<file path="src/rtl/ir_nec_transmitter.sv">
// ---------------------------------------------------------------------------
// ir_nec_transmitter
//
// NEC-protocol infrared transmitter. A 32-bit word is latched on a start
// request and sent as a full NEC frame: 16-unit leader mark, 8-unit leader
// space, 32 data bits LSB first (1-unit mark plus a 1-unit space for a 0 or a
// 3-unit space for a 1), then a 1-unit stop mark. The envelope output is high
// during every mark. The IR output is the envelope gated by a carrier with a
// duty cycle of about 1/3.
//
// Optional build macro: IR_TX_REPEAT_EN
//   Adds i_REPEAT. If i_REPEAT is high when a stop burst ends, NEC repeat
//   codes (16-unit mark, 4-unit space, 1-unit mark) are sent. Each repeat
//   starts 196 units after the previous mark sequence started.
//
// Ports:
//   i_CLOCK_POS    system clock, rising edge
//   i_RESET_POS    asynchronous active-high reset
//   i_START        one-cycle send request, only sampled when idle
//   i_DATA[31:0]   frame payload, bit 0 is sent first
//   i_REPEAT       (IR_TX_REPEAT_EN only) keep sending repeat codes
//   o_BUSY         frame in progress
//   o_DONE         one-cycle pulse after the frame ends
//   o_IR_ENVELOPE  registered mark envelope
//   o_IR_TX        registered carrier-modulated LED drive
// ---------------------------------------------------------------------------
module ir_nec_transmitter #(
    parameter int UNIT_CYCLES    = 28125,
    parameter int CARRIER_PERIOD = 1316,
    parameter int CARRIER_HIGH   = 439
) (
    input  logic        i_CLOCK_POS,
    input  logic        i_RESET_POS,
    input  logic        i_START,
    input  logic [31:0] i_DATA,
`ifdef IR_TX_REPEAT_EN
    input  logic        i_REPEAT,
`endif
    output logic        o_BUSY,
    output logic        o_DONE,
    output logic        o_IR_ENVELOPE,
    output logic        o_IR_TX
);

    localparam int UW = (UNIT_CYCLES > 1) ? $clog2(UNIT_CYCLES) : 1;
    localparam int PW = (CARRIER_PERIOD > 1) ? $clog2(CARRIER_PERIOD) : 1;

    localparam logic [UW-1:0] UNIT_LAST    = UW'(UNIT_CYCLES - 1);
    localparam logic [PW-1:0] PHASE_LAST   = PW'(CARRIER_PERIOD - 1);
    localparam logic [PW-1:0] PHASE_HIGH   = PW'(CARRIER_HIGH);

    localparam logic [3:0] S_IDLE       = 4'd0;
    localparam logic [3:0] S_LEAD_MARK  = 4'd1;
    localparam logic [3:0] S_LEAD_SPACE = 4'd2;
    localparam logic [3:0] S_BIT_MARK   = 4'd3;
    localparam logic [3:0] S_BIT_SPACE  = 4'd4;
    localparam logic [3:0] S_STOP_MARK  = 4'd5;
    localparam logic [3:0] S_DONE       = 4'd6;
`ifdef IR_TX_REPEAT_EN
    localparam logic [3:0] S_REPEAT_GAP = 4'd7;
    localparam logic [3:0] S_REP_MARK   = 4'd8;
    localparam logic [3:0] S_REP_SPACE  = 4'd9;
    localparam logic [3:0] S_REP_STOP   = 4'd10;
    // Repeat codes start every 196 units, counted from the previous mark start.
    localparam logic [7:0] REPEAT_LAST_UNIT = 8'd195;
`endif

    logic [3:0]    state_q,    state_d;
    logic [31:0]   shift_q,    shift_d;
    logic [4:0]    bit_idx_q,  bit_idx_d;
    logic [UW-1:0] unit_cnt_q, unit_cnt_d;
    logic [4:0]    dur_cnt_q,  dur_cnt_d;
    logic [PW-1:0] phase_q,    phase_d;
    logic          env_q,      env_d;
    logic          tx_q,       tx_d;
`ifdef IR_TX_REPEAT_EN
    logic [7:0]    frame_units_q, frame_units_d;
`endif

    logic       active;
    logic       unit_tick;
    logic [4:0] dur_last;
    logic       state_done;
    logic       mark_d;

    function automatic logic is_mark(input logic [3:0] s);
        logic m;
        m = (s == S_LEAD_MARK) || (s == S_BIT_MARK) || (s == S_STOP_MARK);
`ifdef IR_TX_REPEAT_EN
        m = m || (s == S_REP_MARK) || (s == S_REP_STOP);
`endif
        return m;
    endfunction

    always_comb begin
        active    = (state_q != S_IDLE) && (state_q != S_DONE);
        unit_tick = active && (unit_cnt_q == UNIT_LAST);

        // Last value of the unit-tick counter for the current state
        dur_last = 5'd0;
        case (state_q)
            S_LEAD_MARK:  dur_last = 5'd15;
            S_LEAD_SPACE: dur_last = 5'd7;
            S_BIT_SPACE:  dur_last = shift_q[0] ? 5'd2 : 5'd0;
`ifdef IR_TX_REPEAT_EN
            S_REP_MARK:   dur_last = 5'd15;
            S_REP_SPACE:  dur_last = 5'd3;
`endif
            default:      dur_last = 5'd0;
        endcase
        state_done = unit_tick && (dur_cnt_q == dur_last);

        state_d   = state_q;
        shift_d   = shift_q;
        bit_idx_d = bit_idx_q;

        case (state_q)
            S_IDLE: begin
                if (i_START) begin
                    shift_d   = i_DATA;
                    bit_idx_d = 5'd0;
                    state_d   = S_LEAD_MARK;
                end
            end
            S_LEAD_MARK:  if (state_done) state_d = S_LEAD_SPACE;
            S_LEAD_SPACE: if (state_done) state_d = S_BIT_MARK;
            S_BIT_MARK:   if (state_done) state_d = S_BIT_SPACE;
            S_BIT_SPACE: begin
                if (state_done) begin
                    shift_d   = shift_q >> 1;
                    bit_idx_d = bit_idx_q + 5'd1;
                    state_d   = (bit_idx_q == 5'd31) ? S_STOP_MARK : S_BIT_MARK;
                end
            end
            S_STOP_MARK: begin
                if (state_done) begin
`ifdef IR_TX_REPEAT_EN
                    state_d = i_REPEAT ? S_REPEAT_GAP : S_DONE;
`else
                    state_d = S_DONE;
`endif
                end
            end
`ifdef IR_TX_REPEAT_EN
            S_REPEAT_GAP: begin
                if (unit_tick && (frame_units_q == REPEAT_LAST_UNIT))
                    state_d = S_REP_MARK;
            end
            S_REP_MARK:  if (state_done) state_d = S_REP_SPACE;
            S_REP_SPACE: if (state_done) state_d = S_REP_STOP;
            S_REP_STOP: begin
                if (state_done) state_d = i_REPEAT ? S_REPEAT_GAP : S_DONE;
            end
`endif
            S_DONE:  state_d = S_IDLE;
            default: state_d = S_IDLE;
        endcase

        // Every state change lands on a unit boundary, so the unit counter
        // only needs to wrap on its own tick.
        unit_cnt_d = (!active || unit_tick) ? '0 : unit_cnt_q + UW'(1);

        if (state_d != state_q)
            dur_cnt_d = 5'd0;
        else if (unit_tick)
            dur_cnt_d = dur_cnt_q + 5'd1;
        else
            dur_cnt_d = dur_cnt_q;

`ifdef IR_TX_REPEAT_EN
        if ((state_d != state_q) && ((state_d == S_LEAD_MARK) || (state_d == S_REP_MARK)))
            frame_units_d = 8'd0;
        else if (unit_tick)
            frame_units_d = frame_units_q + 8'd1;
        else
            frame_units_d = frame_units_q;
`endif

        // Carrier phase restarts on entry to each mark so that every burst
        // opens with a full high phase; it stays at 0 outside marks.
        mark_d = is_mark(state_d);
        if (!mark_d || (state_d != state_q))
            phase_d = '0;
        else if (phase_q == PHASE_LAST)
            phase_d = '0;
        else
            phase_d = phase_q + PW'(1);

        env_d = mark_d;
        tx_d  = mark_d && (phase_d < PHASE_HIGH);
    end

    always_ff @(posedge i_CLOCK_POS or posedge i_RESET_POS) begin
        if (i_RESET_POS) begin
            state_q    <= S_IDLE;
            shift_q    <= '0;
            bit_idx_q  <= '0;
            unit_cnt_q <= '0;
            dur_cnt_q  <= '0;
            phase_q    <= '0;
            env_q      <= 1'b0;
            tx_q       <= 1'b0;
        end else begin
            state_q    <= state_d;
            shift_q    <= shift_d;
            bit_idx_q  <= bit_idx_d;
            unit_cnt_q <= unit_cnt_d;
            dur_cnt_q  <= dur_cnt_d;
            phase_q    <= phase_d;
            env_q      <= env_d;
            tx_q       <= tx_d;
        end
    end

`ifdef IR_TX_REPEAT_EN
    always_ff @(posedge i_CLOCK_POS or posedge i_RESET_POS) begin
        if (i_RESET_POS) frame_units_q <= '0;
        else             frame_units_q <= frame_units_d;
    end
`endif

    assign o_BUSY        = (state_q != S_IDLE) && (state_q != S_DONE);
    assign o_DONE        = (state_q == S_DONE);
    assign o_IR_ENVELOPE = env_q;
    assign o_IR_TX       = tx_q;

endmodule

</file>
<file path="config.mk">
export PLATFORM = asap7
export DESIGN_NAME = ir_nec_transmitter
export DESIGN_NICKNAME = d
export VERILOG_FILES = /design/src/rtl/ir_nec_transmitter.sv
export SDC_FILE = /design/constraint.sdc
export NUM_CORES = 1
export LEC_CHECK = 0
export ABC_AREA = 1
export BUFFER_PORTS_ARGS = -buffer_cell BUFx4_ASAP7_75t_R
export CELL_PAD_IN_SITES_DETAIL_PLACEMENT = 0
export CELL_PAD_IN_SITES_GLOBAL_PLACEMENT = 1
export CORE_AREA = 2 2 13.5 13.7
export CORNER = WC
export DETAILED_ROUTE_END_ITERATION = 10
export DIE_AREA = 0 0 15.5 15.7
export MAX_ROUTING_LAYER = M5
export PLACE_DENSITY = 0.86
export SLEW_MARGIN = 20
export SYNTH_ARGS = -nofsm -noshare
export SYNTH_HDL_FRONTEND = slang
export SYNTH_SLANG_ARGS = --single-unit
</file>
<file path="constraint.sdc">
# times in ps, capacitances in fF
create_clock -name i_CLOCK_POS -period 550 [get_ports i_CLOCK_POS]
set_input_delay 82.5 -clock i_CLOCK_POS [delete_from_list [all_inputs] [get_ports i_CLOCK_POS]]
set_output_delay 82.5 -clock i_CLOCK_POS [all_outputs]
set_load 0.5 [all_outputs]
</file>
# After elaboration in Yosys (flattened, before gate mapping)
# Index checks and enable logic that the tools add are counted.
# Widths: inputs -> output; s select.
# op_classes
n_addsub	4
magnitude_cmp	1
eq_ne	17
muxes	21
n_reduce_logical	15
# ops
operator	n
$mux 32	2
$pmux 32 s2	1
$mux 4	6
$pmux 4 s6	1
$mux 11	2
$mux 5	4
$eq 4x3->1 const B	4
$add 15x1->15 const B	1
$eq 15x15->1 const B	1
$mux 15	1
$eq 4x2->1 const B	3
$pmux 4 s3	1
$add 11x1->11 const B	1
$eq 11x11->1 const B	1
$lt 11x9->1 const B	1
$add 5x1->5 const B	2
$pmux 5 s2	1
$eq 4x1->1 const B	2
$eq 5x5->1	1
$eq 5x5->1 const B	1
$logic_and 1x1->1	4
$logic_not 4->1	1
$logic_or 1x1->1	4
$ne 2x2->1 const B	2
8 further kinds	10
# word_totals
register_bits	74
inputBits	35
output_inout_bits	4

# Longest topological paths before layout
# Gate-level depths: netlist (run 1).
# depth
word_depth	14
mapped_depth	14
mapped_depth_nobuf	12

# Worst setup path before layout (run 1)
# Ideal clock, no wire load.
# synth_path
path_type	register -> register
startpoint	register, netlist name o_IR_ENVELOPE
endpoint	register tx_q (netlist: o_IR_TX)
arrival_time_ps	469.8
setup_slack_ps	43.9
path_stages_with_launch	15
path_buffers	2
period_less_slack_ps	506.1
path_cell_list	DFFASRHQNx1 > BUFx12f > NAND2x2 > NOR2x2 > NAND2x2 > AOI21x1 > INVx1 > AOI21x1 > AOI21x1 > OAI21x1 > AOI21x1 > BUFx6f > NAND2x1 > OAI21x1 > AOI21x1
# synth_rtl
element	line_no	source
to (signal assigned)	211	tx_q <= tx_d;
to (decl)	75	logic tx_q, tx_d;

==> out/summary.txt, run 1 <==
critical path peak fanout = 9
Period minus WS final = 530 ps
DIE HEIGHT = 15.7 µm
register bit total from synthesis = 72
M3 WL = 528 µm
Final setup viols = 0
measured slew at the worst slew-check pin = 197 ps
post-synthesis sequential area ratio = 0.435
Final WS setup = 19.9 ps
mapped cell area = 62.7 µm²
post-synthesis compound-gate area fraction = 0.152
Peak VDD IR = 0.00157 V
ANT nets after route = 0
CTS Root Cell = BUFx4
Post-CTS Hold Buffers = 0
htree depth = 3
Worst Setup Path Type = flip-flop to flip-flop
worst skew pair latency = 93 ps
startpoint types = flip-flop
Mapped Cells = 463
first-pass GRT wire length = 1770 µm
placed insts = 650
DR pass1 iterations = 3
Final TNS setup = 0 ps
Hold WC Path Type = input port to flip-flop
main combinational cell family by area after synthesis = simple AND/OR/NAND/NOR gates
Max-Slew Margin vs Limit = 0.386
crit path DAT = 616 ps
Detailed Route Iter0 Violations = 118
# DRC = 0
Avg Inst Size Synth = 0.135 µm²
Row Count = 42
Reg clk slew, reported paths = 36 ps
YS warnings = 1
mean number of vias per cell = 6.04
TritonCTS buffer count = 9
fmax = 1890 MHz
leakage power = 879 nW
TritonCTS clock tree = built
clock tree buffer depth = 2
clk sink count = 72
Data required, critical path = 636 ps
simple-gate share of the synthesized area = 0.311
routed via count = 4,060
WL M4 = 76 µm
adder-cell share of the synthesized area = 0
Wirelength per Cell = 1.57 µm
Finished Layout Cells = 672
part of the cycle the worst path needs = 0.964
power per cell area = 2550 nW/µm²
Antenna Cells = 0
HPWL Detailed = 796 µm
Place WS = 10.2 ps
vias in the first global route = 3,962
DIE WIDTH = 15.5 µm
largest net degree at the start of global routing = 66
layout cell share with drive strength beyond 1 = 0.219
gr usage total = 0.0717
Top Ports = 39
WL M2 = 402 µm
Final Hold Vio Count = 0
Critical Path Sink Type = flip-flop
total wire length = 1050 µm
area grow syn2layout = 17.8%
layout net count = 618
total gr overflow = 0
xor/xnor share of the synthesized area = 0.0230
synth unique cells = 33
RePlAce Congestion = 0.623
core area = 130 µm²
die area = 243 µm²
max cap viols = 0
Max Slew Vio Count = 0
Util after Layout = 0.569
I/O Buffers = 38
Initial Utilization = 0.483
Layout Skew = 6.56 ps
outcome = finished clean
cell type report:
type	count	area (µm²)
timing repair buffer	59	5.90
fill	703	55.9
clock inverter	3	0.248
sequential	72	27.3
inverter	57	2.68
clock buffer	13	1.60
tap	84	2.45
tie	72	3.15
multi-input combinational	312	30.5
Yosys cell counts:
library cell   n  area (µm²)
AND4x1         2       0.204
TIEHIx1        1      0.0437
BUFx12f        2       0.525
INVx1         53        2.32
AOI22x1        2       0.292
INVx2          2       0.117
OR3x1          3       0.262
NAND3x2        1       0.292
OA21x2         6       0.612
BUFx2         14        1.02
NAND2x2        4       0.583
INVx5          1       0.102
OA211x2        1       0.117
AOI21x1        9        1.05
NOR2x2         6       0.875
OR4x1          1       0.102
BUFx6f         5       0.729
AND3x2         1       0.102
NAND3x1        7        1.12
NOR2x1        99        8.66
OR5x1          1       0.117
AO32x1         2       0.233
AND5x1         1       0.117
OAI21x1       10        1.17
XOR2x2         9        1.44
NOR3x1         3       0.481
NAND2x1       36        3.15
DFFASRHQNx1   72        27.3
AND2x4         1       0.146
INVx4          1      0.0875
AO21x1        69        6.04
AND3x1        20        1.75
AND2x2        18        1.57
layer usage:
| metal | up-vias | global-route usage | part of all wire |
|---|---|---|---|
| M7 | - | - | 0 |
| M6 | 0 | - | 0 |
| M5 | 0 | 0.0209 | 0.046 |
| M4 | 38 | 0.0202 | 0.072 |
| M3 | 162 | 0.109 | 0.50 |
| M2 | 2227 | 0.119 | 0.38 |
| M1 | 1633 | - | - |
cell usage in the layout, fill, tap and decap left out, types with 3 or more instances in the layout:
| cell | n |
|---|---|
| AO21x1 | 69 |
| BUFx4 | 47 |
| NOR3x1 | 3 |
| BUFx3 | 3 |
| NOR2x2 | 6 |
| TIEHIx1 | 72 |
| NAND3x1 | 7 |
| INVx4 | 3 |
| AOI21x1 | 9 |
| INVx3 | 3 |
| AND2x2 | 18 |
| BUFx2 | 12 |
| INVx1 | 51 |
| OA21x2 | 6 |
| AND3x1 | 20 |
| BUFx10 | 3 |
| BUFx6f | 5 |
| OR3x1 | 3 |
| DFFASRHQNx1 | 72 |
| XOR2x2 | 9 |
| NOR2x1 | 99 |
| NAND2x2 | 5 |
| NAND2x1 | 35 |
| OAI21x1 | 10 |
what timing repair did:
item                       CTS  global route
setup endpoints to repair    0            17
gates resized for setup      0             3
setup buffers                0             6
registers in the layout, indices dropped and copies added (netlist names):
signal,cells
unit_cnt_q,15
state_q,2
dur_cnt_q,5
phase_q,11
bit_idx_q,5
shift_q,32
o_IR_ENVELOPE,1
o_IR_TX,1
path summary, 6_finish.rpt:
| kind | start | endpoint | slack (ps) | depth (start not counted) |
|---|---|---|---|---|
| hold reg to reg | bit_idx_q[2] | bit_idx_q[2] | 82 | 1 |
| min in group asynchronous | i_RESET_POS | phase_q[4] | 44 | 2 |
| setup / recovery | o_IR_ENVELOPE | shift_q[24] | 20 | 13 |
| max in group asynchronous | i_RESET_POS | unit_cnt_q[14] | 359 | 3 |
| hold / removal | i_DATA[31] | shift_q[31] | 33 | 2 |
| setup reg to reg | o_IR_ENVELOPE | shift_q[24] | 20 | 13 |
cells by family (layout without fill, tap and decap cells):
| group | after synthesis | in the layout |
|---|---|---|
| flops | 72 | 72 |
| buf+inv | 78 | 132 |
| other cells | 1 | 72 |
| compound gates | 99 | 99 |
| simple gates | 204 | 204 |
| xor+xnor | 9 | 9 |
power breakdown:
| group | internal, mW | leakage (nW) | switching [mW] |
|---|---|---|---|
| Combinational | 0.00623 | 663 | 0.00685 |
| Clock | 0.0442 | 32.4 | 0.0427 |
| Sequential | 0.0875 | 183 | 0 |
| Total | 0.138 | 879 | 0.0495 |
metrics by stage:
step	hold slack (ps)	total power [mW]	area, µm²
final	33.1	0.188	73.9
after global routing	24.9	0.195	73.9
after global placement	82.8	0.104	71.5
after detailed placement	83.6	0.104	71.5
after floorplan	79.1	0.0982	65.8
after CTS	30.3	0.190	73.3
critical path: stages, from the launching register on:
cell and delay (ps):
DFFASRHQNx1 97, BUFx6f 42, INVx5 24, NOR2x1 21
OAI21x1 36, BUFx2 40, NAND3x1 17, AOI21x1 30
AND3x2 57, NOR2x2 23, INVx4 24, BUFx3 47
NOR2x1 20, AO21x1 36
Power figures use the tool's default switching activity.
==> run 2: changes to the inputs <==
--- a/config.mk
+++ b/config.mk
@@ -9,10 +9,10 @@
 export BUFFER_PORTS_ARGS = -buffer_cell BUFx4_ASAP7_75t_R
 export CELL_PAD_IN_SITES_DETAIL_PLACEMENT = 0
 export CELL_PAD_IN_SITES_GLOBAL_PLACEMENT = 1
-export CORE_AREA = 2 2 13.5 13.7
+export CORE_AREA = 2 2 12.5 14.7
 export CORNER = WC
 export DETAILED_ROUTE_END_ITERATION = 10
-export DIE_AREA = 0 0 15.5 15.7
+export DIE_AREA = 0 0 14.5 16.7
 export MAX_ROUTING_LAYER = M5
 export PLACE_DENSITY = 0.86
 export SLEW_MARGIN = 20
==> out/summary.txt, run 2 (synthesized netlist as in run 1, its figures left out) <==
outcome = finished clean
TritonCTS buffer count = 9 (unchanged)
Layout Skew = 6.07 ps (-0.489 ps)
DIE HEIGHT = 16.7 µm (+6.4%)
layout net count = 623 (+0.81%)
measured slew at the worst slew-check pin = 217 ps (+20.7 ps)
Row Count = 46 (+9.5%)
routed via count = 4,119 (+1.5%)
layout cell share with drive strength beyond 1 = 0.225 (+0.00527)
Wirelength per Cell = 1.63 µm (+3.7%)
commonest non-fill, non-tap cell in the layout = NOR2x1
Initial Utilization = 0.485 (+0.00141)
leakage power = 892 nW (+1.5%)
htree depth = 3 (unchanged)
number of flip-flops under the largest register name = 32 (unchanged)
Final setup viols = 0 (unchanged)
total wire length = 1110 µm (+5.5%)
Critical Path Sink Type = flip-flop
CTS Root Cell = BUFx4
RSZ-0062 raised after global routing = true
Finished Layout Cells = 684 (+1.8%)
crit path DAT = 627 ps (+12 ps)
area grow syn2layout = 19.0%
largest net degree at the start of global routing = 60 (-9.1%)
clk sink count = 72 (unchanged)
total gr overflow = 0 (unchanged)
Period minus WS final = 543 ps (+12.8 ps)
largest registers = shift_q (32), unit_cnt_q (15), phase_q (11)
Data required, critical path = 634 ps (about the same)
Util after Layout = 0.577 (+0.00752)
DIE WIDTH = 14.5 µm (-6.5%)
Max Slew Vio Count = 0 (unchanged)
cell area after layout = 74.6 µm² (+1.0%)
first-pass GRT wire length = 1780 µm (+0.51%)
Antenna Cells = 0 (unchanged)
vias in the first global route = 3,947 (-0.38%)
RePlAce Congestion = 0.620 (-0.53%)
part of the cycle the worst path needs = 0.987 (+0.0233)
Peak VDD IR = 0.00122 V (-22%)
ANT nets after route = 0 (unchanged)
Top Ports = 39 (unchanged)
HPWL Detailed = 818 µm (+2.6%)
Detailed Route Iter0 Violations = 103 (-13%)
Post-DP Area = 71.9 µm² (+0.59%)
Worst Setup Path Type = flip-flop to flip-flop
# DRC = 0 (unchanged)
power per cell area = 2520 nW/µm² (-1.0%)
max cap viols = 0 (unchanged)
Hold WC Path Type = input port to flip-flop
startpoint types = flip-flop
fmax = 1840 MHz (-2.4%)
Final TNS setup = 0 ps (unchanged)
Max-Slew Margin vs Limit = 0.321 (-0.0646)
commonest cells after routing, fill and taps aside = 99 x NOR2x1, 72 x DFFASRHQNx1, 72 x TIEHIx1
worst skew pair latency = 91 ps (about the same)
die area = 242 µm² (-0.49%)
mean number of vias per cell = 6.02 (-0.33%)
clock tree buffer depth = 2 (unchanged)
DR pass1 iterations = 3 (unchanged)
Biggest register = shift_q
gr usage total = 0.0719 (+0.000164)
TritonCTS clock tree = built
critical path peak fanout = 20 (+11)
core area = 129 µm² (-0.29%)
Final Hold Vio Count = 0 (unchanged)
Reg clk slew, reported paths = 33 ps (-3 ps)
I/O Buffers = 38 (unchanged)
Tot Pwr = 0.188 mW (about the same)
placed insts = 659 (+1.4%)
## run 2: cell type report
type | count | area [µm²]
multi-input cells | 313 | 30.7
clock buffers | 14 | 1.75
tie cells | 72 | 3.15
flip-flops and latches | 72 | 27.3
well taps | 92 | 2.68
inverters | 57 | 2.70
clock inverters | 1 | 0.0875
repair buffers | 63 | 6.31
fillers | 711 | 54.8
## run 2: metrics by stage
| step | hold WS, ps | setup slack [ps] |
|---|---|---|
| final | 33.9 | 7.08 |
| after CTS | 31.1 | 2.59 |
| after global routing | 28.0 | -8.16 |
| after floorplan | 79.1 | 43.9 |
| after detailed placement | 83.0 | 6.89 |
| after global placement | 81.8 | 17.2 |
## run 2: per-layer routing
metal | wire, µm | track usage | part of all wire | vias to the layer above
M4 | 71 | 0.0171 | 0.064 | 38
M6 | 0 | - | 0 | 0
M7 | 0 | - | 0 | -
M2 | 416 | 0.118 | 0.37 | 2287
M1 | - | - | - | 1644
M5 | 55 | 0.0231 | 0.049 | 0
M3 | 569 | 0.111 | 0.51 | 150
## run 2: where the power goes
part	leakage [nW]	total (mW)	internal [mW]	switching [mW]
combinational	676	0.0138	0.00625	0.00682
clock	32.3	0.0868	0.0465	0.0403
sequential	183	0.0878	0.0876	0
## run 2: worst paths after layout
path                            depth (start not counted)  slack (ps)          from           end
worst max-delay path                                   12           7    state_q[2]    shift_q[6]
worst min-delay path                                    2          34    i_DATA[31]   shift_q[31]
worst max register to register                         12           7    state_q[2]    shift_q[6]
worst min register to register                          1          82  bit_idx_q[2]  bit_idx_q[2]
max in group asynchronous                               3         355   i_RESET_POS    state_q[1]
min in group asynchronous                               2          55   i_RESET_POS   shift_q[22]
## run 2: timing repair
item | 4_1_cts | 5_1_grt
hold buffers | 0 | 0
resized for setup | 0 | 4
setup endpoints to repair | 0 | 24
endpoints found under the hold margin | 0 | 0
setup buffers | 0 | 8
## run 2: worst max-delay path: stages, from the launching register on
cell,delay [ps]
DFFASRHQNx1,132
BUFx6f,48
NOR2x2,21
NAND2x2,20
AOI21x1,27
INVx1,23
AOI21x1,30
AND3x2,57
NOR2x2,23
INVx4,31
BUFx6f,52
NOR2x1,23
AO21x1,38
==> run 3: changes to the inputs <==
--- a/config.mk
+++ b/config.mk
@@ -15,6 +15,7 @@
 export DIE_AREA = 0 0 14.5 16.7
 export MAX_ROUTING_LAYER = M5
 export PLACE_DENSITY = 0.86
+export REMOVE_ABC_BUFFERS = 1
 export SLEW_MARGIN = 20
 export SYNTH_ARGS = -nofsm -noshare
 export SYNTH_HDL_FRONTEND = slang
==> out/summary.txt, run 3 (synthesized netlist as in run 1, its figures left out) <==
Final setup viols = 0 (unchanged)
first-pass GRT wire length = 1750 µm (-1.7%)
layout net count = 621 (-0.32%)
max cap viols = 0 (unchanged)
core area = 129 µm² (unchanged)
leakage power = 894 nW (+0.27%)
register area = 27.3 µm² (unchanged)
outcome = finished clean
RePlAce Congestion = 0.636 (+2.6%)
Worst Setup Path Type = flip-flop to flip-flop
Max-Slew Margin vs Limit = 0.381 (+0.0601)
grt M4 use = 0.0170 (-0.000162)
DIE HEIGHT = 16.7 µm (unchanged)
commonest cells after routing, fill and taps aside = 99 x NOR2x1, 72 x DFFASRHQNx1, 72 x TIEHIx1
clock tree buffer depth = 2 (unchanged)
largest net degree at the start of global routing = 62 (+3.3%)
DIE WIDTH = 14.5 µm (unchanged)
gr usage total = 0.0696 (-0.00221)
part of the cycle the worst path needs = 0.971 (-0.0159)
Layout Skew = 5.76 ps (-0.311 ps)
worst skew pair latency = 91 ps (about the same)
TritonCTS buffer count = 9 (unchanged)
crit path DAT = 594 ps (-33 ps)
TritonCTS clock tree = built
Max Slew Vio Count = 0 (unchanged)
Reg clk slew, reported paths = 34 ps (about the same)
# DRC = 0 (unchanged)
fillers = 716 (+0.70%)
die area = 242 µm² (unchanged)
global route hottest layer = M2
Hold WC Path Type = input port to flip-flop
CTS Root Cell = BUFx4
Detailed Route Iter0 Violations = 140 (+36%)
layout cell share with drive strength beyond 1 = 0.222 (-0.00300)
total gr overflow = 0 (unchanged)
Final TNS setup = 0 ps (unchanged)
commonest non-fill, non-tap cell in the layout = NOR2x1
total wire length = 1040 µm (-6.5%)
Final WS setup = 15.8 ps (+8.73 ps)
Place WS = 11.2 ps (+4.31 ps)
Data required, critical path = 609 ps (-25 ps)
measured slew at the worst slew-check pin = 198 ps (-19.2 ps)
largest registers = shift_q (32), unit_cnt_q (15), phase_q (11)
Antenna Cells = 0 (unchanged)
number of flip-flops under the largest register name = 32 (unchanged)
area grow syn2layout = 18.7%
routed via count = 4,003 (-2.8%)
M3 Use GR = 0.111 (-0.000365)
Post-CTS Hold Buffers = 0 (unchanged)
Wirelength per Cell = 1.52 µm (-6.3%)
fmax = 1870 MHz (+1.6%)
critical path peak fanout = 4 (-80%)
Critical Path Sink Type = flip-flop
startpoint types = flip-flop
Period minus WS final = 534 ps (-8.73 ps)
mean number of vias per cell = 5.86 (-2.7%)
Peak VDD IR = 0.00114 V (-6.0%)
RSZ-0062 raised after global routing = true
clk sink count = 72 (unchanged)
htree depth = 3 (unchanged)
Biggest register = shift_q
Initial Utilization = 0.485 (unchanged)
HPWL Detailed = 792 µm (-3.1%)
power per cell area = 2460 nW/µm² (-2.4%)
ANT nets after route = 0 (unchanged)
M2 Track Usage GR = 0.111 (-0.00692)
Final Hold Vio Count = 0 (unchanged)
I/O Buffers = 38 (unchanged)
Row Count = 46 (unchanged)
DR pass1 iterations = 3 (unchanged)
vias in the first global route = 3,971 (+0.61%)
Top Ports = 39 (unchanged)
Multi-input gate area = 30.5 µm² (-0.57%)
## run 3: repair_timing
action	CTS	global route
gates resized for setup	0	5
setup endpoints to repair	0	33
setup buffers	0	8
## run 3: layout make-up
cell class / instances / area share
clock buffers: 12 / 0.0194
clock inverters: 4 / 0.00431
inverters: 57 / 0.0362
multi-input cells: 312 / 0.409
flip-flops and latches: 72 / 0.367
well taps: 92 / 0.0360
tie cells: 72 / 0.0423
repair buffers: 62 / 0.0858
## run 3: per-layer routing
| layer | part of all wire | vias up | wire [µm] |
|---|---|---|---|
| M1 | - | 1639 | - |
| M7 | 0 | - | 0 |
| M2 | 0.37 | 2185 | 382 |
| M6 | 0 | 0 | 0 |
| M3 | 0.52 | 145 | 544 |
| M4 | 0.067 | 34 | 70 |
| M5 | 0.040 | 0 | 42 |
## run 3: path summary, 6_finish.rpt
path                                    from            end  slack (ps)  depth (start not counted)
worst max-delay path              state_q[1]   dur_cnt_q[4]          16                         12
worst min-delay path              i_DATA[31]    shift_q[31]          35                          2
worst max register to register    state_q[1]   dur_cnt_q[4]          16                         12
worst min register to register  bit_idx_q[2]   bit_idx_q[2]          87                          1
max in group asynchronous        i_RESET_POS  unit_cnt_q[4]         370                          3
min in group asynchronous        i_RESET_POS    shift_q[29]          41                          2
## run 3: where the power goes
part           switching [mW]  total [mW]  internal, mW
combinational         0.00670      0.0136       0.00625
clock                  0.0419      0.0820        0.0400
sequential                  0      0.0877        0.0875
## run 3: per-stage QoR
stage / power, mW / hold slack, ps / utilization / cells / instance area [µm²]
floorplan: 0.0981 / 79.1 / - / 513 / 63.6
global placement: 0.104 / 82.5 / 0.556 / 659 / 71.9
detailed placement: 0.104 / 82.9 / 0.556 / 659 / 71.9
CTS: 0.185 / 32.3 / 0.569 / 675 / 73.7
global route: 0.189 / 30.4 / 0.575 / 683 / 74.5
finish: 0.183 / 34.6 / 0.575 / 683 / 74.5
## run 3: worst max-delay path: stages, from the launching register on
cell and delay (ps):
DFFASRHQNx1 124, BUFx3 49, NOR2x2 23, AND2x4 34, NOR2x2 24, NAND3x2 38, BUFx2 39, NOR2x1 20
AND2x2 40, NAND2x1 25, NOR2x1 22, XOR2x2 45, NOR2x1 17
